===== src/rtl/booth_seq_divider.sv =====
// booth_seq_divider: iterative signed divider, one restoring step per clock plus a sign-fix cycle
//   Ports: clk, rst (async active-low), start, dividend[DW], divisor[VW] in;
//          quotient[DW], remainder[VW], busy, done out; dbz, ovf out when BOOTH_DIV_FLAGS_EN is defined.
//   Quotient truncates toward zero, remainder takes the dividend's sign. Divide-by-zero skips
//   straight to the fix cycle and yields quotient -1, remainder 0.
module booth_seq_divider #(
    parameter int DW = 8,
    parameter int VW = 4
) (
    input  logic          clk,
    input  logic          rst,
    input  logic          start,
    input  logic [DW-1:0] dividend,
    input  logic [VW-1:0] divisor,
    output logic [DW-1:0] quotient,
    output logic [VW-1:0] remainder,
    output logic          busy,
    output logic          done
`ifdef BOOTH_DIV_FLAGS_EN
    ,
    output logic          dbz,
    output logic          ovf
`endif
);
    localparam int CW = $clog2(DW + 1);
    localparam logic [1:0] S_IDLE = 2'd0, S_RUN = 2'd1, S_FIX = 2'd2;
    logic [1:0]    state_q, state_d;
    logic [CW-1:0] count_q, count_d;
    logic [VW-1:0] rem_q, rem_d;
    logic [DW-1:0] quo_q, quo_d;
    logic [VW-1:0] dvs_q, dvs_d;
    logic          sd_q, sd_d, sv_q, sv_d;
    logic [DW-1:0] quotient_q, quotient_d;
    logic [VW-1:0] remainder_q, remainder_d;
    logic          busy_q, busy_d, done_q, done_d;
    logic [VW:0]   shifted;
    logic [VW+1:0] trial;
`ifdef BOOTH_DIV_FLAGS_EN
    logic          dbz_q, dbz_d, ovf_q, ovf_d;
`endif
    // quo_q starts as |dividend| and is shifted out MSB-first while quotient bits shift in.
    // rem_q stays below |divisor| <= 2^(VW-1), so VW bits hold it; the shifted value needs VW+1.
    assign shifted = {rem_q, quo_q[DW-1]};
    assign trial   = {1'b0, shifted} - {2'b00, dvs_q};
    always_comb begin
        state_d     = state_q;
        count_d     = count_q;
        rem_d       = rem_q;
        quo_d       = quo_q;
        dvs_d       = dvs_q;
        sd_d        = sd_q;
        sv_d        = sv_q;
        quotient_d  = quotient_q;
        remainder_d = remainder_q;
        busy_d      = busy_q;
        done_d      = state_q == S_FIX;
`ifdef BOOTH_DIV_FLAGS_EN
        dbz_d       = dbz_q;
        ovf_d       = ovf_q;
`endif
        if (state_q == S_IDLE && start) begin
            state_d = divisor == '0 ? S_FIX : S_RUN;
            count_d = CW'(DW);
            rem_d   = '0;
            quo_d   = dividend[DW-1] ? -dividend : dividend;
            dvs_d   = divisor[VW-1] ? -divisor : divisor;
            sd_d    = dividend[DW-1];
            sv_d    = divisor[VW-1];
            busy_d  = 1'b1;
`ifdef BOOTH_DIV_FLAGS_EN
            dbz_d   = 1'b0;
            ovf_d   = 1'b0;
`endif
        end else if (state_q == S_RUN) begin
            rem_d   = trial[VW+1] ? shifted[VW-1:0] : trial[VW-1:0];
            quo_d   = {quo_q[DW-2:0], ~trial[VW+1]};
            count_d = count_q - 1'b1;
            state_d = count_q == CW'(1) ? S_FIX : S_RUN;
        end else if (state_q == S_FIX) begin
            quotient_d  = dvs_q == '0 ? '1 : (sd_q ^ sv_q ? -quo_q : quo_q);
            remainder_d = sd_q ? -rem_q : rem_q;
            busy_d      = 1'b0;
            state_d     = S_IDLE;
`ifdef BOOTH_DIV_FLAGS_EN
            dbz_d       = dvs_q == '0;
            // A magnitude quotient of 2^(DW-1) from |divisor|=1 with both signs negative is the only wrap.
            ovf_d       = sd_q & sv_q & (dvs_q == VW'(1)) & (quo_q == {1'b1, {(DW-1){1'b0}}});
`endif
        end
    end
    always_ff @(posedge clk or negedge rst) begin
        if (!rst) begin
            state_q     <= S_IDLE;
            count_q     <= '0;
            rem_q       <= '0;
            quo_q       <= '0;
            dvs_q       <= '0;
            sd_q        <= 1'b0;
            sv_q        <= 1'b0;
            quotient_q  <= '0;
            remainder_q <= '0;
            busy_q      <= 1'b0;
            done_q      <= 1'b0;
        end else begin
            state_q     <= state_d;
            count_q     <= count_d;
            rem_q       <= rem_d;
            quo_q       <= quo_d;
            dvs_q       <= dvs_d;
            sd_q        <= sd_d;
            sv_q        <= sv_d;
            quotient_q  <= quotient_d;
            remainder_q <= remainder_d;
            busy_q      <= busy_d;
            done_q      <= done_d;
        end
    end
`ifdef BOOTH_DIV_FLAGS_EN
    always_ff @(posedge clk or negedge rst) begin
        if (!rst) begin
            dbz_q <= 1'b0;
            ovf_q <= 1'b0;
        end else begin
            dbz_q <= dbz_d;
            ovf_q <= ovf_d;
        end
    end
    assign dbz = dbz_q;
    assign ovf = ovf_q;
`endif
    assign quotient  = quotient_q;
    assign remainder = remainder_q;
    assign busy      = busy_q;
    assign done      = done_q;
endmodule

===== config.mk =====
export PLATFORM = asap7
export DESIGN_NAME = booth_seq_divider
export DESIGN_NICKNAME = d
export VERILOG_FILES = /design/src/rtl/booth_seq_divider.sv
export SDC_FILE = /design/constraint.sdc
export NUM_CORES = 1
export LEC_CHECK = 0
export ABC_AREA = 1
export BUFFER_PORTS_ARGS = -buffer_cell BUFx2_ASAP7_75t_R
export CAP_MARGIN = 40
export CORE_UTILIZATION = 30
export CORNER = TC
export CTS_BUF_LIST = BUFx4_ASAP7_75t_R BUFx8_ASAP7_75t_R BUFx16f_ASAP7_75t_R
export DETAILED_ROUTE_END_ITERATION = 6
export SKIP_CTS_REPAIR_TIMING = 1
export SLEW_MARGIN = 5
export SYNTH_ARGS = -nofsm -noshare
export SYNTH_HDL_FRONTEND = slang
export SYNTH_SLANG_ARGS = --single-unit

===== constraint.sdc =====
# times in ps, capacitances in fF
create_clock -name clk -period 335 [get_ports clk]
set_clock_uncertainty 15 [all_clocks]
set_input_delay 33.5 -clock clk [delete_from_list [all_inputs] [get_ports clk]]
set_output_delay 33.5 -clock clk [all_outputs]
set_load 3 [all_outputs]

==> metrics list, run 1 <==
- Max clock buf depth: 2
- Synthesis inferred 38 register bits.
- Setup repair after global routing left no endpoint under its margin.
* Startpoint types: register
- After detailed routing, the number of vias per cell comes to 5.545.
* Count of inserted antenna diode cells: 0
- Static leakage power: 0.03513 uW
- Clock buffers created by TritonCTS: 5
* Layout overhead on the synthesized area: 19.78%
* Mean Syn Cell Area: 0.1354 um^2
- Horizontal extent of the die: 12.79 um
* HP Class: in2reg
- Counting distinct cell types in the post-synthesis netlist gives 28.
- Core area: 113.2 um^2
* Final nets: 348
- In this run the tightest slew margin relative to its limit is 0.4508.
- On the worst path, the slowest cell contributes a delay of 75 ps.
* Worst hold margin: 3.530 ps
- The worst setup path is captured at a register.
- Global-route wire length before repair: 1066 um
* Starting DRC count in detailed routing: 59
- Starting Density: 0.3087
* Count of input and output buffers: 28
- Wires add up to 617 um.
* Syn. warnings: 1
- The congestion estimate from routability-driven global placement came to 0.5152.
- Across the run, the number of max-cap violations was 0.
- Via count of the first global-routing pass: 2281
- DIE HEIGHT: 12.79 um
- Number of setup violations in the final report: 0
- Status: finished, final reports clean
* Number of sinks driven by the clock tree: 38
- The critical path goes through INVx1 > AO21x1 > INVx2 > AND3x1 > OR3x1.
* Area of the mapped netlist: 34.93 um^2
- After detailed routing, the average wire length per cell comes to 1.501 um.
- Ports placed on the boundary: 29
- Entering global routing, the biggest net connects 39 pins.
- Portion of the post-synthesis area used by sequential elements: 0.4124
* Die outline area: 163.6 um^2
- Clk Tree Root Cell: BUFx4
* Remaining global-route overflow: 0
* Most used cells in the layout excluding fill and tap cells: INVx1 (46), DFFASRHQNx1 (38), TIEHIx1 (38)
- Most common cell after layout, fill and taps aside: INVx1
- By startpoint and endpoint, the worst setup path is classified as reg2reg.
- TritonCTS built the clock tree.
- The total count of hold-check failures in the final report came to 0.
* Worst-skew pair later-pin latency: 55 ps
* CP max-delay cell: DFFASRHQNx1
- CP Data Required Time: 361 ps
- Final Max Slew Viols: 0
- Overall power consumption after layout is estimated at 195.6 uW.
* Clk slew on worst S/H paths: 22 ps
- Maximum VDD drop: 0.001556 V
* Share of final-layout standard cells stronger than drive strength 1: 0.2523
- Maximum clock rate: 3648 MHz
* Total number of vias: 2279
- DR pass1 iterations: 3
- For this run, the total global-route usage over all layers was measured as 0.04974.
- Finished Layout Cells: 411
- For this run, design rule violations remaining after detail routing come to 0.
* Worst Path Arrival: 300 ps
- In the final timing run, aggregate negative setup slack is 0 ps.
- After technology mapping, the gate count stands at 258.
* Std-Cell Rows: 39
* CP Max Fanout: 9
- Power spread over the standard cell area amounts to 4675 nW/um^2.
* Total placed cells including tap cells: 400
* H-tree level count: 2
- Final worst-path cycle share: 0.8183
- Shortest period the worst path allows: 274.1 ps
- Number of nets with antenna violations after routing: 0
* DPL Wire Length: 490.7 um
- At the pin with the least slew margin, the transition time is 175.7 ps.
-- worst max-delay path: cells and delay by family, from the launching register on --
kind	cells	cell delay, ps
AOI/OAI and AO/OA	1	50
buffers and inverters	2	68
DFF	1	75
and+or+nand+nor	2	50
-- registers in the layout (all words and copies together), names as in the netlist --
register / count
rem_q: 4
sd_q: 1
quo_q: 8
done: 1
count_q: 4
dvs_q: 4
quotient: 8
remainder: 4
sv_q: 1
state_q: 2
busy: 1
-- Yosys cell counts --
cell | instances | area (um^2)
XOR2x2 | 16 | 2.566
BUFx6f | 1 | 0.1458
AO21x1 | 28 | 2.449
AND4x2 | 1 | 0.1166
OA21x2 | 6 | 0.6124
INVx3 | 1 | 0.07290
AOI22x1 | 7 | 1.021
AND2x2 | 8 | 0.6998
OAI21x1 | 14 | 1.633
INVx1 | 46 | 2.012
INVx2 | 2 | 0.1166
AOI21x1 | 10 | 1.166
OAI22x1 | 4 | 0.5832
OR3x1 | 2 | 0.1750
FAx1 | 1 | 0.2041
NOR2x1 | 29 | 2.537
BUFx3 | 3 | 0.2624
NAND2x1 | 18 | 1.575
AND4x1 | 3 | 0.3062
NOR3x1 | 3 | 0.4811
AND3x1 | 5 | 0.4374
XNOR2x2 | 3 | 0.4811
BUFx2 | 4 | 0.2916
NOR2x2 | 1 | 0.1458
DFFASRHQNx1 | 38 | 14.41
NAND3x1 | 1 | 0.1604
AO32x1 | 2 | 0.2333
TIEHIx1 | 1 | 0.04374
-- cell families (layout without fill, tap and decap cells) --
group / Yosys count / after routing / synth area share
compound gates: 71 / 71 / 0.2204
simple gates: 71 / 71 / 0.1899
buf+inv: 57 / 95 / 0.08306
flops: 38 / 38 / 0.4124
xor+xnor: 19 / 19 / 0.08723
fa+ha+maj: 1 / 1 / 0.005843
other cells: 1 / 38 / 0.001252
-- final cells by class --
cell class | count | area (um^2)
clock buffers | 7 | 0.7873
clock inverters | 1 | 0.05832
fillers | 593 | 71.31
inverters | 49 | 2.202
multi-input cells | 162 | 17.58
flip-flops and latches | 38 | 14.41
well taps | 78 | 2.274
tie cells | 38 | 1.662
repair buffers | 38 | 2.872
-- report_power, final --
group | switching, uW | leakage (uW) | internal [uW]
sequential | 0 | 0.00647 | 90.5
clock | 43.6 | 0.00101 | 42.9
combinational | 11.5 | 0.0277 | 7.02
total | 55.1 | 0.0351 | 141
-- path summary, 6_finish.rpt --
kind / startpoint / to / slack, ps / cells after the start
min in group asynchronous: rst / dvs_q[3] / 4 / 2
setup / recovery: state_q[1] / count_q[3] / 61 / 5
hold / removal: divisor[3] / sv_q / 4 / 3
setup reg to reg: state_q[1] / count_q[3] / 61 / 5
max in group asynchronous: rst / quotient[6] / 260 / 2
hold reg to reg: quotient[4] / quotient[4] / 43 / 1
-- through the flow --
step / utilization / cell area [um^2] / setup WS, ps
6_report: 0.3698 / 41.84 / 60.86
5_1_grt: 0.3698 / 41.84 / 51.17
4_1_cts: 0.3679 / 41.63 / 61.65
2_1_floorplan: - / 36.55 / 76.03
3_5_place_dp: 0.3604 / 40.78 / 57.14
3_3_place_gp: 0.3604 / 40.78 / 65.14
-- metal layers --
metal / track usage / part of all wire / up-vias / wire, um
M7: 0 / 0 / - / 0
M6: 0 / 0 / 0 / 0
M5: 0.01104 / 0.018 / 0 / 11
M4: 0.01822 / 0.073 / 15 / 45
M3: 0.09659 / 0.49 / 74 / 305
M2: 0.1179 / 0.41 / 1262 / 254
M1: - / - / 928 / -
(Power assumes the default switching activity.)
==> run 2: changes to the inputs <==
==> constraint.sdc (replaced) <==
# times in ps, capacitances in fF
create_clock -name clk -period 283 [get_ports clk]
set_clock_uncertainty 15 [all_clocks]
set_input_delay 28.3 -clock clk [delete_from_list [all_inputs] [get_ports clk]]
set_output_delay 28.3 -clock clk [all_outputs]
set_load 3 [all_outputs]
==> run 2 against run 1 <==
- the flow now finishes with violations (hold timing)
- register-to-register slack got worse by 44 ps
- count of clock-buffer cells in the layout decreased by 2
- global-route usage decreased by 0.20 points
- critical path depth unchanged
- sequential power increased by 18%
- combinational power increased by 24%
- final cell count increased by 2.2%
- via count increased by 1.7%
- flip-flop and latch count unchanged
- critical path type unchanged
- critical endpoint unchanged
==> metrics list, run 2 (synthesis gave the netlist of run 1 again) <==
- Max-slew headroom at the worst pin: 0.4823 (+0.03147)
* Clock tree from TritonCTS: done
- Share of final-layout standard cells stronger than drive strength 1: 0.2719 (+0.01968)
- The number of design-rule violations left by the first detailed-router iteration came to 54 (-8.5%).
- The clock period minus final worst setup slack came to 266.0 ps (-8.150 ps).
- The CTS buffer count was 5 (unchanged).
- The wire length per cell is 1.448 um (-3.6%).
* Max incr delay on CP: 75 ps (about the same)
- Remaining global-route overflow: 0 (unchanged)
- Horizontal extent of the die: 12.79 um (unchanged)
- Status: complete, but fails checks
- Maximum VDD drop: 0.001885 V (+21%)
- Multi-input combinational cell area: 17.58 um^2 (unchanged)
- Kind of capture point of the worst setup path: register
- The area of the placeable core was 113.2 um^2 (unchanged).
* Maximum number of pins on one net before global-route repair: 39 (unchanged)
* Worst-skew pair later-pin latency: 57 ps (+2 ps)
- Global-route wire length before repair: 1029 um (-3.5%)
* Starting Density: 0.3087 (unchanged)
* DIE HEIGHT: 12.79 um (unchanged)
* Number of sinks driven by the clock tree: 38 (unchanged)
- Worst Path Arrival: 293 ps (-7 ps)
- The worst setup path is of the reg2reg kind.
- The die area was 163.6 um^2 (unchanged).
- Compared with the post-synthesis result, the final layout area differs by 21.53%.
- The sum of negative setup slack is 0 ps (unchanged).
- Via count of the first global-routing pass: 2215 (-2.9%)
- Final worst-path cycle share: 0.9399 (+0.1216)
- The boundary pin count came to 29 (unchanged).
- Final GP Congestion: 0.5218 (+1.3%)
- Worst hold margin: -0.5875 ps (-4.117 ps)
- The transition at the pin with the smallest max-transition slack is 165.7 ps (-10.07 ps).
- CP Data Required Time: 310 ps (-51 ps)
- The number of nets with antenna violations after detailed routing came to 0 (unchanged).
- The number of core rows came to 39 (unchanged).
- H-tree level count: 2 (unchanged)
- CP max-delay cell: DFFASRHQNx1
- Count of maximum capacitance violations: 0 (unchanged)
- DPL Wire Length: 475.9 um (-3.0%)
- The path class of the tightest hold or removal check is in2async.
- The via density per instance was 5.517 (-0.51%).
- RSZ-0062 raised after global routing: false
- The standby leakage power was 0.03609 uW (+2.7%).
- The total number of vias came to 2317 (+1.7%).
* Count of inserted antenna diode cells: 0 (unchanged)
* CP Max Fanout: 9 (unchanged)
- Violated checks: hold timing
- The total count of hold-check failures in the final report was 3 (+3).
* Startpoint types: register
* Number of setup violations in the final report: 0 (unchanged)
* Power per Cell Area: 5321 nW/um^2 (+14%)
- The number of fill cells came to 598 (+0.84%).
- Clk slew on worst S/H paths: 25 ps (+2 ps)
- The number of detailed-routing iterations run before antenna repair came to 3 (unchanged).
* Most used cells in the layout excluding fill and tap cells: INVx1 (46), DFFASRHQNx1 (38), TIEHIx1 (38)
* Final Max Slew Viols: 0 (unchanged)
- Leaving out fill and tap cells, the most frequent cell in the layout is INVx1.
- The highest clock rate is 3760 MHz (+3.1%).
- GRT Resource Usage Total: 0.04771 (-0.002032)
- Cell chain of the critical path: INVx1 > AO21x1 > INVx2 > AND3x1 > OR3x1
- The area of all sequential standard cells came to 14.41 um^2 (unchanged).
* Number of DRC violations after detailed routing: 0 (unchanged)
- Clk Tree Root Cell: BUFx4
* Count of input and output buffers: 28 (unchanged)
- Overall routed net length: 608 um (-1.5%)
- Final nets: 357 (+2.6%)
* Max clock buf depth: 2 (unchanged)
-- run 2: critical path: cells and delay by family, from the launching register on --
kind                   cells  cell delay (ps)
buffers and inverters      2               65
and+or+nand+nor            2               48
DFF                        1               75
AOI/OAI and AO/OA          1               46
-- run 2: layout make-up --
type | instances | area share
Clock inverter | 3 | 0.005838
Inverter | 49 | 0.05185
Multi-Input combinational cell | 162 | 0.4141
Tap cell | 78 | 0.05357
Tie cell | 38 | 0.03915
Timing Repair Buffer | 47 | 0.08413
Sequential cell | 38 | 0.3393
Clock buffer | 5 | 0.01202
-- run 2: final timing paths --
| check | startpoint | end | slack [ps] | cells past startpoint |
|---|---|---|---|---|
| setup reg to reg | state_q[1] | count_q[3] | 17 | 5 |
| setup / recovery | state_q[1] | count_q[3] | 17 | 5 |
| hold reg to reg | quotient[4] | quotient[4] | 42 | 1 |
| max in group asynchronous | rst | quotient[6] | 220 | 2 |
| min in group clk | dividend[4] | quo_q[4] | -0.1 | 4 |
| hold / removal | rst | dvs_q[3] | -0.6 | 2 |
-- run 2: per-stage QoR --
step	power, uW	util	area, um^2	cells	worst slack (ps)
detailed placement	132.0	0.3627	41.04	403	15.94
floorplan	123.3	-	36.55	295	24.03
global placement	131.9	0.3627	41.04	403	19.31
global route	233.5	0.3752	42.46	420	4.375
CTS	226.4	0.3694	41.80	411	15.23
finish	225.9	0.3752	42.46	420	17.01
-- run 2: power by group --
part           total (uW)  switching [uW]  internal, uW
sequential            107               0           107
clock                95.9            59.0          36.9
combinational        23.0            13.8          9.19
total                 226            72.8           153
-- run 2: routing by layer --
layer  vias to the layer above  track usage  part of all wire  wire length [um]
M1                         946            -                 -                 -
M2                        1276       0.1166              0.44               267
M3                          77      0.09008              0.47               286
M4                          18      0.01749             0.069                42
M5                           0      0.01003             0.018                11
M6                           0            0                 0                 0
M7                           -            0                 0                 0
